`src/rtl/sma_stream_if.sv`:
```
// Sample-in / average-out bundle for the streaming moving-average filter.
// Latency: n/a (wiring only); the filter output is registered, one clock after accept.
// Backpressure: the x side uses valid/ready; the y side has none (valid pulse only).
//
// Signals:
//   x_valid  source -> filter  sample offered
//   x        source -> filter  signed sample, DATA_W bits
//   x_ready  filter -> source  filter can take a sample this cycle
//   y_valid  filter -> sink    one-cycle pulse, y carries a fresh average
//   y        filter -> sink    signed average, held between pulses
//   primed   filter -> sink    window completely filled since the last clear/reset
interface sma_stream_if #(
    parameter int DATA_W = 16
);
    logic                     x_valid;
    logic signed [DATA_W-1:0] x;
    logic                     x_ready;
    logic                     y_valid;
    logic signed [DATA_W-1:0] y;
    logic                     primed;

    // Sample source / result consumer side.
    modport master (
        output x_valid,
        output x,
        input  x_ready,
        input  y_valid,
        input  y,
        input  primed
    );

    // Filter side.
    modport slave (
        input  x_valid,
        input  x,
        output x_ready,
        output y_valid,
        output y,
        output primed
    );
endinterface

```
`src/rtl/sma_stream.sv`:
```
// Streaming simple moving average over the last 2**LOG2_DEPTH accepted samples.
// Latency: 1 clk from the accept edge to y/y_valid; one result per accepted sample.
// Backpressure: x_ready low only while the history is being flushed; no output backpressure.
//
// Ports:
//   clk    clock, everything on the rising edge
//   rst    synchronous active-high reset: flush history, zero y, drop primed
//   clear  synchronous pulse: flush history like rst but keep y
//   s      sma_stream_if.slave: x_valid/x/x_ready in, y_valid/y/primed out
module sma_stream #(
    parameter int DATA_W     = 16,
    parameter int LOG2_DEPTH = 2,
    parameter int ROUND_MODE = 0
) (
    input  logic         clk,
    input  logic         rst,
    input  logic         clear,
    sma_stream_if.slave  s
);
    localparam int N     = 1 << LOG2_DEPTH;
    // Sum of N DATA_W-bit signed samples never needs more than LOG2_DEPTH extra bits.
    localparam int ACC_W = DATA_W + LOG2_DEPTH;

    localparam logic [0:0] ST_CLEAR = 1'b0;
    localparam logic [0:0] ST_RUN   = 1'b1;

    localparam logic [LOG2_DEPTH:0]          CNT_FULL  = (LOG2_DEPTH+1)'(N);
    localparam logic [LOG2_DEPTH-1:0]        WP_LAST   = LOG2_DEPTH'(N - 1);
    // Bias added before the arithmetic shift: N-1 turns floor into truncation for
    // negative sums; N/2 gives round-half-up.
    localparam logic signed [ACC_W-1:0]      BIAS_TRUNC = ACC_W'(N - 1);
    localparam logic signed [ACC_W-1:0]      BIAS_HALF  = ACC_W'(N / 2);

    logic [0:0]               state_q, state_d;
    logic [LOG2_DEPTH-1:0]    wp_q, wp_d;
    logic signed [ACC_W-1:0]  acc_q, acc_d;
    logic [LOG2_DEPTH:0]      cnt_q, cnt_d;
    logic                     primed_q, primed_d;
    logic signed [DATA_W-1:0] y_q, y_d;
    logic                     y_valid_q, y_valid_d;

    logic signed [DATA_W-1:0] hist_q [N];
    logic                     hist_we;
    logic signed [DATA_W-1:0] hist_wdat;

    logic                     accept;
    logic signed [ACC_W-1:0]  x_ext;
    logic signed [ACC_W-1:0]  old_ext;
    logic signed [ACC_W-1:0]  sum_new;
    logic signed [ACC_W-1:0]  bias;
    logic signed [ACC_W-1:0]  biased;

    assign s.x_ready = (state_q == ST_RUN);
    assign s.y_valid = y_valid_q;
    assign s.y       = y_q;
    assign s.primed  = primed_q;

    always_comb begin
        state_d   = state_q;
        wp_d      = wp_q;
        acc_d     = acc_q;
        cnt_d     = cnt_q;
        primed_d  = primed_q;
        y_d       = y_q;
        y_valid_d = 1'b0;
        hist_we   = 1'b0;
        hist_wdat = '0;

        x_ext   = {{LOG2_DEPTH{s.x[DATA_W-1]}}, s.x};
        old_ext = {{LOG2_DEPTH{hist_q[wp_q][DATA_W-1]}}, hist_q[wp_q]};
        // Running sum after replacing the oldest sample with the incoming one.
        sum_new = acc_q + x_ext - old_ext;

        if (ROUND_MODE == 1) begin
            bias = BIAS_HALF;
        end else begin
            bias = sum_new[ACC_W-1] ? BIAS_TRUNC : '0;
        end
        biased = sum_new + bias;

        // A clear wins over a simultaneous transfer; the offered sample is dropped.
        accept = (state_q == ST_RUN) && s.x_valid && !clear;

        if (clear) begin
            state_d  = ST_CLEAR;
            wp_d     = '0;
            acc_d    = '0;
            cnt_d    = '0;
            primed_d = 1'b0;
        end else begin
            case (state_q)
                ST_CLEAR: begin
                    // Zero one history slot per cycle; leave once the pointer wraps.
                    hist_we = 1'b1;
                    wp_d    = wp_q + 1'b1;
                    if (wp_q == WP_LAST) begin
                        state_d = ST_RUN;
                    end
                end
                ST_RUN: begin
                    if (accept) begin
                        hist_we   = 1'b1;
                        hist_wdat = s.x;
                        wp_d      = wp_q + 1'b1;
                        acc_d     = sum_new;
                        cnt_d     = (cnt_q == CNT_FULL) ? cnt_q : cnt_q + 1'b1;
                        primed_d  = (cnt_d == CNT_FULL);
                        // The quotient always fits DATA_W; the upper bits are sign copies.
                        y_d       = DATA_W'(biased >>> LOG2_DEPTH);
                        y_valid_d = 1'b1;
                    end
                end
                default: begin
                    state_d = ST_CLEAR;
                end
            endcase
        end
    end

    always_ff @(posedge clk) begin
        if (rst) begin
            state_q   <= ST_CLEAR;
            wp_q      <= '0;
            acc_q     <= '0;
            cnt_q     <= '0;
            primed_q  <= 1'b0;
            y_q       <= '0;
            y_valid_q <= 1'b0;
        end else begin
            state_q   <= state_d;
            wp_q      <= wp_d;
            acc_q     <= acc_d;
            cnt_q     <= cnt_d;
            primed_q  <= primed_d;
            y_q       <= y_d;
            y_valid_q <= y_valid_d;
        end
    end

    // History needs no reset of its own: the CLEAR state rewrites every slot
    // before any sample can be accepted.
    always_ff @(posedge clk) begin
        if (hist_we && !rst) begin
            hist_q[wp_q] <= hist_wdat;
        end
    end
endmodule

```
`src/flat_wrapper.sv`:
```
// flat-port wrapper written by rule: the top's interface ports become plain ports
module sma_stream_flat 
#(
    parameter int DATA_W     = 16,
    parameter int LOG2_DEPTH = 2,
    parameter int ROUND_MODE = 0
)
  (clk, rst, clear, s_x_valid, s_x, s_x_ready, s_y_valid, s_y, s_primed);
  sma_stream_if #(.DATA_W(DATA_W)) s_i ();
  input  logic clk;
  input  logic rst;
  input  logic clear;
  input wire logic [$bits(s_i.x_valid)-1:0] s_x_valid;
  input wire logic [$bits(s_i.x)-1:0] s_x;
  output wire logic [$bits(s_i.x_ready)-1:0] s_x_ready;
  output wire logic [$bits(s_i.y_valid)-1:0] s_y_valid;
  output wire logic [$bits(s_i.y)-1:0] s_y;
  output wire logic [$bits(s_i.primed)-1:0] s_primed;
  assign s_i.x_valid = s_x_valid;
  assign s_i.x = s_x;
  assign s_x_ready = s_i.x_ready;
  assign s_y_valid = s_i.y_valid;
  assign s_y = s_i.y;
  assign s_primed = s_i.primed;
  sma_stream #(.DATA_W(DATA_W), .LOG2_DEPTH(LOG2_DEPTH), .ROUND_MODE(ROUND_MODE)) u_core (.clk(clk), .rst(rst), .clear(clear), .s(s_i));
endmodule
```
`config.mk`:
```
export PLATFORM = ihp-sg13g2
export DESIGN_NAME = sma_stream_flat
export DESIGN_NICKNAME = d
export VERILOG_FILES = /design/src/rtl/sma_stream_if.sv /design/src/rtl/sma_stream.sv /design/src/flat_wrapper.sv
export SDC_FILE = /design/constraint.sdc
export NUM_CORES = 1
export LEC_CHECK = 0
export ABC_CLOCK_PERIOD_IN_PS = 3730
export BUFFER_PORTS_ARGS = -buffer_cell sg13g2_buf_4
export CAP_MARGIN = 10
export CELL_PAD_IN_SITES_DETAIL_PLACEMENT = 1
export CELL_PAD_IN_SITES_GLOBAL_PLACEMENT = 1
export CORE_UTILIZATION = 49
export CTS_CLUSTER_DIAMETER = 30
export DETAILED_ROUTE_END_ITERATION = 7
export PLACE_DENSITY_LB_ADDON = 0.1
export SYNTH_ARGS = -nofsm -noshare
export SYNTH_HDL_FRONTEND = slang
export SYNTH_SLANG_ARGS = --single-unit
export TNS_END_PERCENT = 50
```
`constraint.sdc`:
```
create_clock -name clk -period 3.73 [get_ports clk]
set_clock_uncertainty 0.2 [all_clocks]
set_input_delay 0.373 -clock clk [delete_from_list [all_inputs] [get_ports clk]]
set_output_delay 0.373 -clock clk [all_outputs]
set_load 0.05 [all_outputs]
```
==> Word level (Yosys, flattened, before mapping) <==
Memory sizes are Yosys's and may differ from the RTL's. A register that Yosys moved wholly into a read port is not among the register bits.
Index checks and enable logic that the tools add are counted.
{ "totals": {"memories": 1, "ram_bits": 64, "word_cells": 44, "input_bits": 20, "register_bits": 42} }
{ "memory_table": {"columns": ["name", "words", "width", "rd", "rd_ports_with_merged_regs", "write_ports", "line", "rtl"], "rows": [
  ["u_core.hist_q", 4, 16, 1, 1, 1, "sma_stream.sv:42", "logic signed [DATA_W-1:0] hist_q [N];"]
]} }
{ "classes": {"muxes": 16, "eq_ne": 4, "n_reduce_logical": 9, "n_bitwise": 2, "addsub": 5} }
{ "op_table": {"columns": ["cell", "count"], "rows": [
  ["$mux W16", 3],
  ["$add A18 B16 Y18", 1],
  ["$add A18 B18 Y18", 1],
  ["$sub A18 B16 Y18", 1],
  ["$mux W2", 4],
  ["$eq A3 B3 Y1 const B", 2],
  ["$mux W1", 6],
  ["$pmux W2 S2", 1],
  ["$add A3 B1 Y3 const B", 1],
  ["$logic_and A1 B1 Y1", 3],
  ["$mux W3", 1],
  ["$reduce_and A3 Y1", 1],
  ["$reduce_or A3 Y1", 1],
  ["$add A2 B1 Y2 const B", 1],
  ["$eq A2 B2 Y1 const B", 1],
  ["$logic_not A1 Y1", 2],
  ["$ne A2 B2 Y1 const B", 1],
  ["$not A1 Y1", 2],
  ["$pmux W1 S2", 1],
  ["$reduce_and A2 Y1", 1],
  ["$reduce_or A2 Y1", 1]
]} }

==> Longest topological paths before layout <==
Gate-level depths: netlist (run 1).
{ "depth": {"word_depth": 8, "mapped_depth": 18, "ltp_nobuf": 13} }

==> Least setup slack after synthesis (run 1) <==
OpenSTA, ideal clock, no wires.
{ "synth_timing": {"kind": "reg2reg", "from": "register (tool-made name)", "to": "register u_core.y_q[14], in the netlist u_core.s.y[14]", "n_path_buf": 2, "synth_period_minus_slack_ps": 2860, "slack_ps": 870, "arrival_ps": 2535, "setup_time_ps": 125, "stages_incl_launch_ff": 16, "cell_sequence": "dfrbpq_1 buf_16 mux4_1 buf_4 xor2_1 a21o_1 a221oi_1 a21o_2 o21ai_1 a221oi_1 mux2_1 nor4_1 xnor2_1 nor4_2 and4_1 nor3_2"} }
{ "synth_rtl": {"columns": ["item", "line", "rtl"], "rows": [
  ["to (signal assigned)", "sma_stream.sv:135", "y_q <= y_d;"],
  ["to (decl)", "sma_stream.sv:39", "logic signed [DATA_W-1:0] y_q, y_d;"]
]} }

==> results of run 1 <==
## cells by family after synthesis
group / share of synthesized area [%]
and+or+nand+nor: 24.38
AOI/OAI and AO/OA: 16.07
buffers and inverters: 7.106
DFF: 39.85
xor gates and xnor gates: 6.997
muxes: 5.548
other: 0.05466
## worst max path at each step
| stage | from | endpoint | depth (start not counted) | slack, ns |
|---|---|---|---|---|
| 2_1_floorplan | flip-flop | u_core.s.y[14]$_SDFFE_PP0P_ | 15 | 0.87 |
| 3_3_place_gp | flip-flop | u_core.s.y[14]$_SDFFE_PP0P_ | 14 | 0.35 |
| 3_5_place_dp | flip-flop | u_core.s.y[14]$_SDFFE_PP0P_ | 14 | 0.29 |
| 4_1_cts | flip-flop | u_core.s.y[14]$_SDFFE_PP0P_ | 14 | 0.28 |
| 5_1_grt | flip-flop | u_core.s.y[14]$_SDFFE_PP0P_ | 14 | 0.01 |
| 6_report | flip-flop | u_core.s.y[14]$_SDFFE_PP0P_ | 14 | 0.29 |
## state kept, by name, indices dropped and copies added (netlist names), named ones only
signal            flops
u_core.acc_q         18
u_core.s.primed       1
u_core.hist_q        64
u_core.s.y_valid      1
u_core.s.y           16
u_core.wp_q           2
u_core.s.x_ready      1
u_core.cnt_q          3
## cell usage after synthesis
master	instances	share of area, %
sg13g2_a22oi_1	12	0.98
sg13g2_xnor2_1	47	5.1
sg13g2_or4_1	1	0.11
sg13g2_or3_1	4	0.38
sg13g2_nor2b_1	8	0.55
sg13g2_nor3_1	25	1.7
sg13g2_dfrbpq_1	108	40
sg13g2_nand2_1	132	7.2
sg13g2_buf_8	1	0.18
sg13g2_o21ai_1	106	7.2
sg13g2_xor2_1	17	1.9
sg13g2_a21oi_1	55	3.8
sg13g2_and3_1	6	0.57
sg13g2_nand2b_1	21	1.4
sg13g2_tiehi	1	0.055
sg13g2_nand3b_1	9	0.86
sg13g2_a21o_2	1	0.11
sg13g2_buf_4	4	0.44
sg13g2_nor3_2	2	0.25
sg13g2_mux4_1	16	4.6
sg13g2_buf_2	8	0.55
sg13g2_and2_1	23	1.6
sg13g2_a21oi_2	5	0.55
sg13g2_nor4_1	9	0.74
sg13g2_buf_1	59	3.2
sg13g2_nand4_1	10	0.82
sg13g2_a21o_1	21	2.0
sg13g2_inv_1	58	2.4
sg13g2_nor2_1	79	4.3
sg13g2_mux2_1	7	0.96
sg13g2_or2_1	9	0.61
sg13g2_and4_1	5	0.55
sg13g2_a221oi_1	13	1.4
sg13g2_nand3_1	37	2.5
sg13g2_nor4_2	1	0.16
sg13g2_buf_16	1	0.34
## where the power goes
group,switching (mW),internal [mW],total (mW)
Sequential,0.00324,1.57,1.57
Clock,0.343,0.646,0.989
Combinational,0.159,0.104,0.264
Total,0.505,2.32,2.83
## metrics by stage
| step | hold slack, ns | instances | instance area (sq um) | setup slack (ns) | utilization [%] |
|---|---|---|---|---|---|
| finish | 0.05361 | 1072 | 15180 | 0.2926 | 56.89 |
| global route | 0.02794 | 1072 | 15180 | 0.01164 | 56.89 |
| CTS | 0.02452 | 1072 | 15180 | 0.2788 | 56.89 |
| global placement | 0.07101 | 1051 | 14410 | 0.3500 | 54.00 |
| floorplan | 0.06218 | 1028 | 14050 | 0.8696 | - |
| detailed placement | 0.07839 | 1051 | 14410 | 0.2851 | 54.00 |
## worst reg2reg max path, delay by kind of cell (launching register included)
kind,cells,stage delay [ns]
and+or+nand+nor,6,0.92
muxes,3,0.79
xor gates and xnor gates,2,0.44
DFF,1,0.34
AOI/OAI and AO/OA,2,0.33
buffers and inverters,1,0.30
## final cells by class
type / count / share of cell area, %
sequential: 108 / 34.86
timing repair buffer: 96 / 6.467
multi-input combinational: 681 / 46.35
inverter: 58 / 2.080
clock inverter: 4 / 0.1434
clock buffer: 17 / 4.937
tie: 108 / 5.164
## per-layer routing
layer   track usage [%]  vias up  share of wire, %  routed length [microns]
Metal1                -     3408                 -                        -
Metal2            22.82     2883                54                    14430
Metal3            14.70       59                44                    11750
Metal4                0        0               1.5                      405
Metal5                0        -                 0                        0
==> results_dict.tcl, run 1 <==
set metrics [dict create \
    outcome "complete, but fails checks" \
    violations "max-fanout violations" \
    htreeDepth 4 \
    firstDrtPassIters 4 \
    regArea_sq_um 5291 \
    design.core.area_sq_um 26680 \
    dp_hpwl_mm 21.21 \
    timing.max_cap.violations 0 \
    power.total_mw 2.827 \
    detail-route-antenna-nets 0 \
    worstHoldPathType "in2reg" \
    cellLeakagePower_nw 686.1 \
    clk_path_buf_depth 2 \
    finalCriticalPeriod_ns 3.437 \
    fp.dieW_microns 199.6 \
    place_congestion 0.4492 \
    worst_setup_hold_path_clk_slew_ns 0.03 \
    crit_path_cell_trace "buf_1 -> mux4_1 -> xnor2_1 -> mux2_1 -> o21ai_1 -> nand2_1 -> and2_1 -> a221oi_1 -> mux2_1 -> nor4_1 -> xnor2_1 -> nor4_2 -> and4_1 -> nor3_2" \
    worst_slew_margin_rel_pct 80.56 \
    mostFrequentLayoutCell "sg13g2_nand2_1" \
    syn-cell-area_sq_um 13280 \
    dieArea_sq_um 39850 \
    number_of_max_fanout_violations_in_the_final_report 1 \
    drive_gt1_share_pct 6.157 \
    finalHoldViolations 0 \
    height_of_the_die_microns 199.6 \
    via_count_of_the_first_global_routing_pass 6768 \
    drcViolationCount 0 \
    ys_types 36 \
    power.density_nw_per_um2 186.2 \
    wl_per_cell_microns 24.79 \
    start_util_pct 49.76 \
    timing.critical_path.slowest_stage_cell "sg13g2_dfrbpq_1" \
    cts_setup_buffers 0 \
    grt_max_degree 17 \
    postSynthAreaPerCell_sq_um 14.42 \
    hp-start "s_x[2]" \
    vias 6350 \
    timing.reg2reg.setup_slack_ns 0.29 \
    synth-warning-count 1 \
    timing_worst_slew_pin_value_ns 0.4875 \
    worstPathArrival_ns 3.42 \
    timing.final.setup_violations 0 \
    taps 0 \
    endpoint_kind "flip-flop" \
    cp_data_required_time_ns 3.71 \
    most-common-layout-cells "sg13g2_nand2_1 (132), sg13g2_dfrbpq_1 (108), sg13g2_tiehi (108)" \
    antenna_found_initial 0 \
    post_cts_resized 0 \
    cts_inserted_buffers 17 \
    capture_point_of_the_worst_reg_to_reg_path "u_core.s.y[14]$_SDFFE_PP0P_" \
    grt_overflow_total 0 \
    path_class "reg2reg" \
    share_of_the_cycle_needed_by_the_critical_path_after_routing_pct 92.16 \
    grt_pass1_wl_mm 42.69 \
    ioPinCount 39 \
    crit_path_max_fanout 7 \
    area_delta_synth_final_pct 14.32 \
    setup_crit_start_kind "flip-flop" \
    clk_root_buffer_cell "sg13g2_buf_8" \
    post_detailed_route_via_to_cell_ratio 5.924 \
    holdPathEnd "u_core.hist_q[0][2]$_DFFE_PP_" \
    cts-hold-fix-buffers 0 \
    maximum_operating_frequency_mhz 290.9 \
    cp.buffers_inverters 1 \
    antenna_cells 0 \
    place.port_buffers 38 \
    finalWirelength_mm 26.58 \
    setup_tns_ns 0 \
    timing.reg2reg.worst_path_depth 14 \
    peak_per_stage_delay_on_the_critical_path_ns 0.34 \
    num-fill-cells 1840 \
    drt_first_iter_violations 234 \
    synth-seq-cells 108 \
    insertion_delay_ns 0.30 \
    multi_input_comb_area_sq_um 7036 \
    total_routing_usage_reported_by_global_routing_pct 9.177 \
    vdd_drop_max_v 0.01331 \
    final_net_count 1090 \
    cts_tree "done" \
    rows 43 \
    cts_num_sinks 108 \
    synth_sequential_area_ratio_pct 39.85 \
    grt_setup_unrepaired "no" \
    critical-path-top-delay-family "simple AND/OR/NAND/NOR gates" \
    slew_violations 0 \
    hold_path_depth 3 \
    synth_cells 921 \
]
Power figures use the tool's default switching activity.
==> run 2, diff against run 1 <==
CORE_UTILIZATION = 50   (was 49)
CTS_BUF_LIST = sg13g2_buf_8   (was not set)
==> results_dict.tcl, run 2 (synthesized netlist as in run 1, its figures left out) <==
set metrics [dict create \
    design.core.area_sq_um 25760 \
    holdPathEnd "u_core.hist_q[3][8]$_DFFE_PP_" \
    ioPinCount 39 \
    rows 42 \
    timing.max_cap.violations 0 \
    most-common-layout-cells "sg13g2_nand2_1 (132), sg13g2_dfrbpq_1 (108), sg13g2_tiehi (108)" \
    hold_path_depth 2 \
    taps 0 \
    wl_per_cell_microns 24.19 \
    finalHoldViolations 0 \
    worstHoldPathType "reg2reg" \
    timing_worst_slew_pin_value_ns 0.6765 \
    hp-start "u_core.hist_q[3][8]$_DFFE_PP_" \
    antenna_found_initial 0 \
    timing.reg2reg.setup_slack_ns 0.23 \
    seq_pwr_share_pct 64.0 \
    vdd_drop_max_v 0.002857 \
    timing.final.setup_violations 0 \
    final_util_pct 57.50 \
    share_of_the_cycle_needed_by_the_critical_path_after_routing_pct 93.87 \
    p_sw_uw 448.5 \
    htreeDepth 4 \
    slew_violations 0 \
    cts_num_sinks 108 \
    cts-hold-fix-buffers 0 \
    grt_max_degree 17 \
    grt_pass1_wl_mm 41.65 \
    cts_tree "done" \
    crit_path_cell_trace "buf_4 -> mux4_1 -> xnor2_1 -> and4_1 -> o21ai_1 -> a22oi_1 -> and2_1 -> a221oi_1 -> mux2_1 -> nor4_1 -> xnor2_1 -> nor4_2 -> and4_1 -> nor3_2" \
    power.density_nw_per_um2 166.0 \
    maximum_operating_frequency_mhz 285.6 \
    worst_hold_slack_ns 0.08865 \
    start_util_pct 51.55 \
    finalWirelength_mm 25.86 \
    vias 6326 \
    peak_per_stage_delay_on_the_critical_path_ns 0.36 \
    post-place-cells 1047 \
    setup_tns_ns 0 \
    cp_data_required_time_ns 3.64 \
    detail-route-antenna-nets 0 \
    worst_slew_margin_rel_pct 73.02 \
    clk_root_buffer_cell "sg13g2_buf_8" \
    timing.critical_path.slowest_stage_cell "sg13g2_mux4_1" \
    antenna_cells 0 \
    drcViolationCount 0 \
    place.port_buffers 38 \
    via_count_of_the_first_global_routing_pass 6727 \
    height_of_the_die_microns 198.0 \
    dieArea_sq_um 39190 \
    crit_path_max_fanout 8 \
    internal_power_mw 2.009 \
    capture_point_of_the_worst_reg_to_reg_path "u_core.s.y[14]$_SDFFE_PP0P_" \
    power.total_mw 2.458 \
    p_sw_share_pct 18.24 \
    mostFrequentLayoutCell "sg13g2_nand2_1" \
    post_detailed_route_via_to_cell_ratio 5.918 \
    path_class "reg2reg" \
    grt_setup_unrepaired "no" \
    grt_overflow_total 0 \
    place_congestion 0.4486 \
    setup_crit_start_kind "flip-flop" \
    power.share.combinational_pct 10.7 \
    area_delta_synth_final_pct 11.53 \
    worstPathArrival_ns 3.42 \
    timing.reg2reg.worst_path_depth 14 \
    cts_inserted_buffers 17 \
    final_net_count 1087 \
    drive_gt1_share_pct 6.174 \
    total_routing_usage_reported_by_global_routing_pct 9.022 \
    dp_hpwl_mm 21.04 \
    drt_first_iter_violations 272 \
    worst_setup_hold_path_clk_slew_ns 0.04 \
    clk_path_buf_depth 2 \
    fin_cells 1069 \
    outcome "complete, but fails checks" \
    cellLeakagePower_nw 643.0 \
    firstDrtPassIters 4 \
    largest_reg_flops 64 \
    finalCriticalPeriod_ns 3.501 \
    insertion_delay_ns 0.24 \
    fp.dieW_microns 198.0 \
    number_of_max_fanout_violations_in_the_final_report 1 \
    violations "max-fanout violations" \
    largest_register "u_core.hist_q" \
    clockPowerShare_pct 25.4 \
    endpoint_kind "flip-flop" \
]
[run 2: changes by cell type in the layout (fill, tap and decap cells not counted)]
cell | previous run | this run
sg13g2_buf_1 | 56 | 53
sg13g2_buf_16 | 16 | 0
sg13g2_buf_8 | 1 | 17
[run 2: power groups by stage]
| stage | registers [mW] | logic [mW] | clock network [mW] |
|---|---|---|---|
| 2_1_floorplan | 1.59 | 0.201 | 0 |
| 3_3_place_gp | 1.59 | 0.254 | 0 |
| 3_5_place_dp | 1.59 | 0.257 | 0 |
| 4_1_cts | 1.57 | 0.259 | 0.640 |
| 5_1_grt | 1.57 | 0.289 | 0.691 |
| 6_report | 1.57 | 0.262 | 0.624 |
[run 2: worst max-delay path by stage]
stage	startpoint	end	slack [ns]	depth (start not counted)
after global placement	flip-flop	u_core.s.y[14]$_SDFFE_PP0P_	0.33	14
final	flip-flop	u_core.s.y[14]$_SDFFE_PP0P_	0.23	14
after global routing	flip-flop	u_core.s.y[14]$_SDFFE_PP0P_	0.009	14
after detailed placement	flip-flop	u_core.s.y[14]$_SDFFE_PP0P_	0.24	14
after CTS	flip-flop	u_core.s.y[14]$_SDFFE_PP0P_	0.23	14
after floorplan	flip-flop	u_core.s.y[14]$_SDFFE_PP0P_	0.87	15
[run 2: per-layer routing]
metal   up-vias  routed length, microns  global-route usage, %
Metal1     3405                       -                      -
Metal2     2861                   13610                  21.85
Metal3       60                   11950                  14.93
Metal4        0                     301                      0
Metal5        -                       0                      0
[run 2: metrics by stage]
step,setup WS (ns),area [sq um]
detailed placement,0.2388,14370
CTS,0.2251,14800
global route,0.009464,14810
finish,0.2287,14810
global placement,0.3294,14370
floorplan,0.8696,14050
[run 2: timing repair]
action	4_1_cts	5_1_grt
gates resized for setup	0	1
setup endpoints to repair	0	7
setup buffers	0	1
[run 2: critical path: cells and delay by family (launching register included)]
kind	cells	cell delay [ns]
DFF	1	0.33
muxes	2	0.60
buffers and inverters	1	0.24
AOI/OAI and AO/OA	3	0.62
xor gates and xnor gates	2	0.43
and+or+nand+nor	6	0.94
[run 2: cell type report]
cell class / count / area [sq um]
Inverter: 58 / 315.7
Timing Repair Buffer: 93 / 959.8
Multi-Input combinational cell: 681 / 7036
Clock buffer: 17 / 401.0
Fill cell: 1791 / 10950
Tie cell: 108 / 783.8
Sequential cell: 108 / 5291
Clock inverter: 4 / 21.77
